$ cat config.mk
export PLATFORM = asap7
export DESIGN_NAME = lab2_encoder_event_fifo
export DESIGN_NICKNAME = d
export VERILOG_FILES = /design/src/rtl/lab2_encoder_event_fifo.sv
export SDC_FILE = /design/constraint.sdc
export NUM_CORES = 1
export LEC_CHECK = 0
export BUFFER_PORTS_ARGS = -buffer_cell BUFx4_ASAP7_75t_R
export CAP_MARGIN = 20
export CORE_MARGIN = 1
export CORE_UTILIZATION = 57
export CORNER = TC
export CTS_CLUSTER_DIAMETER = 20
export DETAILED_ROUTE_END_ITERATION = 8
export HOLD_SLACK_MARGIN = 8.0
export PLACE_DENSITY_LB_ADDON = 0.15
export SYNTH_ARGS = -nofsm -noshare
export SYNTH_HDL_FRONTEND = slang
export SYNTH_SLANG_ARGS = --single-unit
$ cat constraint.sdc
# times in ps, capacitances in fF
create_clock -name clk -period 340 [get_ports clk]
set_clock_uncertainty 10 [all_clocks]
set_input_delay 17 -clock clk [delete_from_list [all_inputs] [get_ports clk]]
set_output_delay 17 -clock clk [all_outputs]
set_load 1 [all_outputs]
$ cat src/rtl/lab2_encoder_event_fifo.sv
`default_nettype none
// ============================================================================
// Module      : lab2_encoder_event_fifo
// Description : Detects new {v, aout} events from a 4-bit priority encoder
//               and queues their 2-bit codes in a first-word-fall-through
//               FIFO. Also keeps a saturating accepted-event counter and a
//               sticky overflow flag.
// Revision    : 1.0 - initial release
// ============================================================================
module lab2_encoder_event_fifo #(
  parameter int DEPTH = 4,
  parameter int CNT_W = 8
) (
  input  logic                       clk,
  input  logic                       rst,
  input  logic [1:0]                 aout,
  input  logic                       v,
  input  logic                       pop,
  output logic [1:0]                 out_code,
  output logic                       out_valid,
  output logic [$clog2(DEPTH):0]     level,
  output logic                       full,
  output logic                       empty,
  output logic                       overflow,
  output logic [CNT_W-1:0]           ev_cnt
);

  localparam int PTR_W = $clog2(DEPTH);
  localparam int LVL_W = PTR_W + 1;
  localparam logic [PTR_W-1:0] PTR_ONE  = PTR_W'(1);
  localparam logic [LVL_W-1:0] LVL_ONE  = LVL_W'(1);
  localparam logic [LVL_W-1:0] LVL_FULL = LVL_W'(DEPTH);
  localparam logic [CNT_W-1:0] CNT_ONE  = CNT_W'(1);
  localparam logic [CNT_W-1:0] CNT_MAX  = {CNT_W{1'b1}};

  logic             prev_v;
  logic [1:0]       prev_aout;
  logic [PTR_W-1:0] wr_ptr;
  logic [PTR_W-1:0] rd_ptr;
  logic [LVL_W-1:0] level_q;
  logic             overflow_q;
  logic [CNT_W-1:0] ev_cnt_q;
  logic [1:0]       mem [DEPTH];

  logic             event_det;
  logic             do_pop;
  logic             do_push;
  logic             is_full;
  logic             is_empty;

  // Event detection and push/pop qualification. A push into a full FIFO is
  // still accepted when a pop frees the head slot in the same cycle.
  always_comb begin
    is_full   = (level_q == LVL_FULL);
    is_empty  = (level_q == '0);
    event_det = v && (!prev_v || (aout != prev_aout));
    do_pop    = pop && !is_empty;
    do_push   = event_det && (!is_full || do_pop);
  end

  // History registers, pointers, level, overflow flag and event counter.
  always_ff @(posedge clk) begin
    if (rst) begin
      prev_v     <= 1'b0;
      prev_aout  <= 2'd0;
      wr_ptr     <= '0;
      rd_ptr     <= '0;
      level_q    <= '0;
      overflow_q <= 1'b0;
      ev_cnt_q   <= '0;
    end else begin
      prev_v    <= v;
      prev_aout <= aout;
      if (do_push) begin
        wr_ptr <= wr_ptr + PTR_ONE;
        if (ev_cnt_q != CNT_MAX) begin
          ev_cnt_q <= ev_cnt_q + CNT_ONE;
        end
      end
      if (do_pop) begin
        rd_ptr <= rd_ptr + PTR_ONE;
      end
      if (event_det && !do_push) begin
        overflow_q <= 1'b1;
      end
      if (do_push && !do_pop) begin
        level_q <= level_q + LVL_ONE;
      end else if (do_pop && !do_push) begin
        level_q <= level_q - LVL_ONE;
      end
    end
  end

  // Storage array; contents are only meaningful below level, so no reset.
  always_ff @(posedge clk) begin
    if (!rst && do_push) begin
      mem[wr_ptr] <= aout;
    end
  end

  // Outputs come from registered state only.
  always_comb begin
    out_code  = is_empty ? 2'd0 : mem[rd_ptr];
    out_valid = !is_empty;
    level     = level_q;
    full      = is_full;
    empty     = is_empty;
    overflow  = overflow_q;
    ev_cnt    = ev_cnt_q;
  end

endmodule
`default_nettype wire

; ---- Word level (Yosys, flattened, before mapping)
; Memories as Yosys holds them, arrays and structs flattened. A register that Yosys moved wholly into a read port is not among the register bits.
; Cells that the tools add are included.
; Widths: inputs -> output; s select.
[word_totals]
register_bits = 19
ramBits = 8
n_memories = 1
[memory_table]
columns = memory, depth, width, read_ports, rd_ports_with_merged_regs, wr, line
row1 = mem, 4, 2, 1, 1, 1, 43  ; logic [1:0] mem [DEPTH];
[classes]
n_addsub = 5
eq_ne = 3
n_mux = 7
n_reduce_logical = 18
[ops]
columns = operator, n
row1 = $add 8x1->8 const B, 1
row2 = $ne 8x8->1 const B, 1
row3 = $logic_and 1x1->1, 7
row4 = $logic_not 1->1, 6
row5 = $mux 2, 3
row6 = $mux 3, 2
row7 = $add 2x1->2 const B, 2
row8 = $add 3x1->3 const B, 1
row9 = $eq 3x3->1 const B, 1
row10 = $logic_not 3->1, 1
row11 = $sub 3x1->3 const B, 1
row12 = $logic_or 1x1->1, 2
row13 = $mux 1, 2
row14 = $ne 2x2->1, 1
row15 = $reduce_and 2->1, 1
row16 = $reduce_bool 2->1, 1

; ---- Depth between registers and ports, before layout
; Gate-level depths: netlist of run 1.
[logic_depth]
depth_word = 9
mapped_depth = 6
depth_no_buf = 5

; ---- Least setup slack after synthesis of run 1
; OpenSTA, ideal clock, no wires.
[synth_path]
kind = register to register
from = register level_q[2] (netlist: level[2])
to = memory mem[0][0]
setup_time_ps = 17.0
arrival_time_ps = 223.4
required_ps = 313.0
setup_slack_ps = 89.6
path_stages_with_launch = 6
n_path_buf = 0
period_less_slack_ps = 250.4
cell_sequence = DFFHQNx1 > NOR2x1 > NAND2x2 > AND2x4 > AND5x1 > AO21x2
[synth_between]
elab_chain_len = 8
word_cells_on_any_way = 10
classes_between = eq/ne: 1 / mux: 2 / reduce/logical: 7
[synth_rtl]
columns = item, line
row1 = "start, declared", 40  ; logic [LVL_W-1:0] level_q;
row2 = "start signal, assigned", 87  ; level_q <= level_q + LVL_ONE;
row3 = "start signal, assigned", 89  ; level_q <= level_q - LVL_ONE;
row4 = $logic_not 3->1, 55  ; is_empty = (level_q == '0);
row5 = $logic_not 1->1, 57  ; do_pop = pop && !is_empty;
row6 = $logic_and 1x1->1, 57
row7 = $logic_or 1x1->1 (*), 58  ; do_push = event_det && (!is_full || do_pop);
row8 = $logic_and 1x1->1 (*), 58
row9 = $logic_and 1x1->1 (*), 96  ; if (!rst && do_push) begin
row10 = $mux 1 (*), 96
row11 = $mux 1 (not written as such) (*), 97  ; mem[wr_ptr] <= aout;
row12 = "end, declared", 43
; Every way passes the cells marked *; elsewhere a longest branch is shown, timed or not.

; ---- Final worst setup path of run 1
[layout_path]
from = register level_q[0] (netlist: level[0])
to = memory mem[0][0]
; Same word-level chain as after synthesis.

==> summary.txt, run 1 <==
Run status
  – Status: complete, no violations

Worst setup path
  – CP max FO: 7
  – CP endpoint: mem[0][0]
  – Critical Path RT: 369 ps
  – Worst Setup End Kind: flip-flop
  – Reg2Reg Depth: 5
  – Setup CP Type: flip-flop to flip-flop
  – Crit path launch: level[0]
  – R2R Path Start: level[0]
  – Worst path max stage delay: 87 ps
  – Slowest-stage cell, CP: DFFHQNx1
  – RR Endpoint: mem[0][0]
  – Worst EP arrival: 299 ps
  – Setup slack, reg-to-reg: 70 ps
  – CP Launch Type: flip-flop
  – Crit-path cells: AND2x2 -> NAND2x2 -> AND2x4 -> AND5x1 -> AO21x2

Route
  – WL/cell: 1.55 µm
  – Post-route DRC: 0
  – Router iterations before antenna repair: 2
  – Vias/cell: 6.06
  – Antenna Nets Post-Route: 0
  – Initial DRC count: 23
  – Post-Route WL: 382 µm
  – Vias: 1,496

Placed design
  – Port bufs: 22
  – GPL Wtd Cong: 0.512
  – DP Wirelength: 285 µm

Hold path
  – Hold Path Class: input pin to flip-flop

Power and ir drop
  – PwrDens: 11,000 nW/µm²
  – Leakage power: 24.5 nW
  – VDD IR max: 2.74 mV

Synthesis
  – Synth warn: 1
  – Mapped cell area: 22.6 µm²
  – Dominant cell by count in the synthesized netlist: DFFHQNx1
  – Asr flop ratio synth: 0
  – Synthesized netlist cell count: 168
  – Xor/xnor share of the synthesized area: 0.106
  – Synth area leader: DFFHQNx1
  – Avg Inst Size Synth: 0.135 µm²
  – Largest cells by area after synthesis: DFFHQNx1, XNOR2x1, INVx1
  – Synth top cells by count: DFFHQNx1, INVx1, AND2x2
  – Seq/Total Area, Yosys: 0.374
  – Synth top area share: 0.374
  – Simple-gate share of the synthesized area: 0.293
  – #FFs+latches synth: 29
  – Ys flop type: DFFHQNx1
  – Synth unique cells: 33
  – Post-synthesis adder-cell area fraction: 0
  – Syn nets: 174
  – Compound-Gate Fraction of Synth Area: 0.152
  – Largest family of logic cells by synthesized area: simple AND/OR/NAND/NOR gates

STA
  – Max Clock Freq: 3700 MHz
  – Final Cycle Share: 0.795
  – Post-route setup TNS: 0 ps
  – RSZ-0062 raised after global routing: false
  – Min Tclk post-route: 270 ps
  – Final setup violation count: 0
  – Final Hold Viols: 0
  – Slew Limit Headroom: 0.735
  – Max Transition Viols Final: 0
  – Tightest Pin Transition: 84.9 ps

Clock tree
  – Clock latency on the worst-skew pair: 50 ps
  – Root Driver: BUFx2
  – CTS tree: built
  – Setup Buffers After CTS: 0
  – CTS hold repair buffers: 8
  – H-tree depth: 2
  – Clk sinks: 29
  – PostCTS Resize Cnt: 0
  – CTS Buf Count: 5
  – CTS clock-pin slew for the worst setup and hold paths: 28 ps
  – Clock Tree Buf Depth: 2

Layout
  – Final nets: 206
  – Share of cells above drive strength 1: 0.413
  – Antenna cells: 0
  – Area Overhead vs Synth: 20.2%
  – Sequential cell area: 8.46 µm²
  – Multi-input gate area: 12.5 µm²
  – Filler Cells Inserted: 201
  – Post-layout util: 0.699

Floorplanning
  – Row count: 23
  – Num ports: 23
  – Placeable Area: 38.9 µm²
  – Die W: 8.30 µm
  – Die H: 8.30 µm
  – Initial Util: 0.582
  – Die ar.: 68.9 µm²

GRT
  – Vias in the first global route: 1,433
  – First-pass GRT wire length: 623 µm
  – Gr ovfl total: 0
  – Total GRT Usage: 0.0736
  – Largest net degree at the start of global routing: 12

Job
  – Max Cap Viol: 0
final cells by class:
cell class	instances	area share
Clock buffer	8	0.0311
Inverter	27	0.0434
Multi-Input combinational cell	106	0.458
Sequential cell	29	0.311
Tap cell	46	0.0493
Timing Repair Buffer	31	0.107
registers in the layout, indices dropped and copies added (netlist names), named ones only:
signal and count:
ev_cnt 8, overflow 1, level 3, wr_ptr 2, mem 8, prev_v 1, rd_ptr 2, prev_aout 2
layer usage:
metal	wire length, µm	GRT usage	vias to the layer above
M4	38	0.0360	16
M7	0	0	-
M3	187	0.149	71
M5	9	0.0237	0
M1	-	-	605
M2	147	0.151	804
M6	0	0	0
worst min path at each step:
stage                     startpoint      endpoint  slack [ps]  depth (start not counted)
final                            pop     rd_ptr[0]          14                          4
after global placement           rst      level[1]          41                          2
after floorplan              aout[0]  prev_aout[0]          14                          1
after detailed placement         rst      level[1]          41                          2
after CTS                        pop     rd_ptr[0]          12                          4
after global routing             pop     rd_ptr[0]          11                          4
metrics by stage:
| step | cells | worst slack [ps] | hold slack [ps] | power, mW | cell area, µm² |
|---|---|---|---|---|---|
| final | 247 | 69.8 | 13.6 | 0.301 | 27.2 |
| after detailed placement | 231 | 73.8 | 41.1 | 0.226 | 25.8 |
| after global routing | 247 | 65.3 | 11.0 | 0.309 | 27.2 |
| after global placement | 231 | 78.8 | 40.7 | 0.224 | 25.8 |
| after floorplan | 168 | 89.6 | 14.0 | 0.208 | 22.6 |
| after CTS | 247 | 72.0 | 11.9 | 0.302 | 27.2 |
power by group:
part,switching [mW],leakage [nW],internal (mW)
clock network,0.0348,1.02,0.0422
logic,0.0370,17.0,0.0476
registers,0.0132,6.50,0.126
total,0.0850,24.5,0.216
cell families after synthesis:
family,count (synthesis)
AND/OR/NAND/NOR,64
flip-flops,29
AO/OA/AOI/OAI,28
XOR/XNOR,14
buffers and inverters,33
critical path: cells and delay by family, from the launching register on:
family,cells,cell delay (ps)
flops,1,87
simple gates,4,142
compound gates,1,18
layout by cell type (no fill, tap or decap):
cell type and instances:
AOI221x1 1, BUFx3 1, AO32x1 3, BUFx10 2, AO21x1 3, OR3x1 4, AND2x2 12, NAND2x2 1
AND2x4 3, AO31x2 1, AND4x1 5, OA221x2 1, AND3x2 1, AO21x2 4, XOR2x1 1, AND5x1 3
NOR2x1 9, NOR3x1 2, XNOR2x2 2, BUFx2 14, OR2x2 2, OA211x2 5, OA31x2 1, AOI21x1 2
BUFx4 22, OR4x1 5, XOR2x2 2, NAND3x2 2, INVx1 27, AND3x1 6, NAND2x1 9, DFFHQNx1 29
XNOR2x1 9, OA21x2 7
(Power assumes the default switching activity.)
==> run 2: changes to the inputs <==
--- a/config.mk
+++ b/config.mk
@@ -8,7 +8,7 @@
 export BUFFER_PORTS_ARGS = -buffer_cell BUFx4_ASAP7_75t_R
 export CAP_MARGIN = 20
 export CORE_MARGIN = 1
-export CORE_UTILIZATION = 57
+export CORE_UTILIZATION = 52
 export CORNER = TC
 export CTS_CLUSTER_DIAMETER = 20
 export DETAILED_ROUTE_END_ITERATION = 8
==> constraint.sdc (replaced) <==
# times in ps, capacitances in fF
create_clock -name clk -period 230 [get_ports clk]
set_clock_uncertainty 10 [all_clocks]
set_input_delay 11.5 -clock clk [delete_from_list [all_inputs] [get_ports clk]]
set_output_delay 11.5 -clock clk [all_outputs]
set_load 1 [all_outputs]
==> summary.txt, run 2 (synthesis gave the netlist of run 1 again) <==
Run status
  – Status: finished with violations
  – Failing checks: setup timing

Layout
  – Most frequent cells in the layout: DFFHQNx1, INVx1, BUFx3
  – Post-route cell area: 30.7 µm² (+13%)
  – Final nets: 231 (+12%)
  – Filler Cells Inserted: 212 (+5.5%)
  – Share of cells above drive strength 1: 0.513 (+0.100)
  – Antenna cells: 0 (unchanged)
  – Most common cell after layout, fill and taps aside: DFFHQNx1
  – Multi-input gate area: 12.8 µm² (+2.6%)
  – Final non-filler cell total: 274 (+11%)
  – Area Overhead vs Synth: 35.7%
  – Sequential cell area: 8.49 µm² (+0.34%)

STA
  – Final Hold Viols: 0 (unchanged)
  – Slew Limit Headroom: 0.770 (+0.0358)
  – Final setup margin: -19.5 ps (-89.3 ps)
  – RSZ-0062 raised after global routing: true
  – Max Transition Viols Final: 0 (unchanged)
  – Max Clock Freq: 4010 MHz (+8.3%)
  – Min Tclk post-route: 250 ps (-20.7 ps)
  – Final setup violation count: 22 (+22)
  – Tightest Pin Transition: 73.4 ps (-11.4 ps)
  – Hold_ws: 14.6 ps (+1.06 ps)
  – Final Cycle Share: 1.08 (+0.290)

Worst setup path
  – Setup CP Type: flip-flop to flip-flop
  – Worst EP arrival: 279 ps (-20 ps)
  – Stages on worst setup path: 6 (+1)
  – Worst path max stage delay: 75 ps (-13 ps)
  – CP Launch Type: flip-flop
  – Buffer and inverter count on the worst path: 1 (+1)
  – Crit-path cells: BUFx6f -> NOR2x2 -> NAND2x2 -> AND2x4 -> AND5x1 -> AO21x2
  – CP delay by family, top: simple AND/OR/NAND/NOR gates
  – Slowest-stage cell, CP: DFFHQNx2
  – Critical Path RT: 260 ps (-109 ps)
  – Reg2Reg Depth: 6 (+1)
  – CP max FO: 7 (unchanged)
  – Worst Setup End Kind: flip-flop

Clock tree
  – H-tree depth: 2 (unchanged)
  – CTS clock-pin slew for the worst setup and hold paths: 31 ps (+3 ps)
  – CTS tree: built
  – Clk sinks: 29 (unchanged)
  – Root Driver: BUFx2
  – CTS Buf Count: 5 (unchanged)
  – Clock Tree Buf Depth: 2 (unchanged)
  – Clock latency on the worst-skew pair: 51 ps (about the same)

GRT
  – Largest net degree at the start of global routing: 15 (+3)
  – Total GRT Usage: 0.0735 (-0.0000960)
  – Vias in the first global route: 1,595 (+11%)
  – Gr ovfl total: 0 (unchanged)
  – First-pass GRT wire length: 703 µm (+13%)

Floorplanning
  – Die ar.: 73.9 µm² (+7.3%)
  – Die H: 8.60 µm (+3.6%)
  – Placeable Area: 42.3 µm² (+8.8%)
  – Row count: 24 (+4.3%)
  – Die W: 8.60 µm (+3.6%)
  – Num ports: 23 (unchanged)
  – Initial Util: 0.534 (-0.0473)

Route
  – WL/cell: 1.51 µm (-2.5%)
  – Wl on M2: 167 µm (+14%)
  – M4 wire length: 32 µm (-16%)
  – M3 wire length: 198 µm (+5.9%)
  – Initial DRC count: 11 (-52%)
  – Antenna Nets Post-Route: 0 (unchanged)
  – Post-route DRC: 0 (unchanged)
  – Post-Route WL: 413 µm (+8.1%)
  – Router iterations before antenna repair: 3 (+1)
  – Vias/cell: 5.89 (-2.7%)
  – Vias: 1,615 (+8.0%)

Placed design
  – GPL Wtd Cong: 0.523 (+2.1%)
  – DP Wirelength: 303 µm (+6.6%)
  – Port bufs: 22 (unchanged)
  – Cells after DPL: 249 (+7.8%)
  – Area after DPL: 27.5 µm² (+6.6%)

Power and ir drop
  – VDD IR max: 3.86 mV (+41%)
  – Leakage power: 31.4 nW (+28%)
  – Power consumption: 529 µW (+76%)
  – PwrDens: 17,200 nW/µm² (+56%)

Hold path
  – Hold path depth: 4 (unchanged)
  – Hold Path Class: input pin to flip-flop

Job
  – Max Cap Viol: 0 (unchanged)
## run 2: path summary, 6_finish.rpt
kind	startpoint	end	slack (ps)
setup / recovery	level[2]	mem[0][0]	-20
hold / removal	v	prev_v	15
setup reg to reg	level[2]	mem[0][0]	-20
hold reg to reg	overflow	overflow	56
## run 2: area by class of cell
class / count / share of cell area
Multi-Input combinational cell: 106 / 0.416
Sequential cell: 29 / 0.276
Timing Repair Buffer: 56 / 0.183
Tap cell: 48 / 0.0456
Clock buffer: 8 / 0.0394
Inverter: 27 / 0.0394
## run 2: per-layer routing
layer | share of wire | vias to the layer above | GRT usage
M3 | 0.48 | 81 | 0.142
M7 | 0 | - | 0
M2 | 0.40 | 866 | 0.158
M1 | - | 653 | -
M4 | 0.077 | 15 | 0.0274
M6 | 0 | 0 | 0
M5 | 0.034 | 0 | 0.0293
## run 2: repair_timing
action / CTS / global route
hold buffers: 7 / 0
setup buffers: 8 / 2
endpoints found under the setup margin: 24 / 27
hold endpoints to repair: 10 / 0
pin swaps: 22 / 9
resized for setup: 14 / 4
cloned: 0 / 0
## run 2: tightest hold or removal path: stages
cell and delay (ps):
BUFx2 15, BUFx4 27, BUFx2 20, AND2x2 19
## run 2: stage by stage
stage	utilization	setup slack [ps]	setup TNS [ps]
floorplan	-	-8.87	-38.7
global placement	0.649	-15.2	-138
detailed placement	0.649	-19.4	-207
CTS	0.718	-18.8	-224
global route	0.725	-25.5	-404
finish	0.725	-19.5	-253
## run 2: power by group
part	switching (mW)	internal [mW]	leakage, nW
combinational	0.0697	0.101	23.1
clock	0.0561	0.101	1.67
sequential	0.0150	0.186	6.61
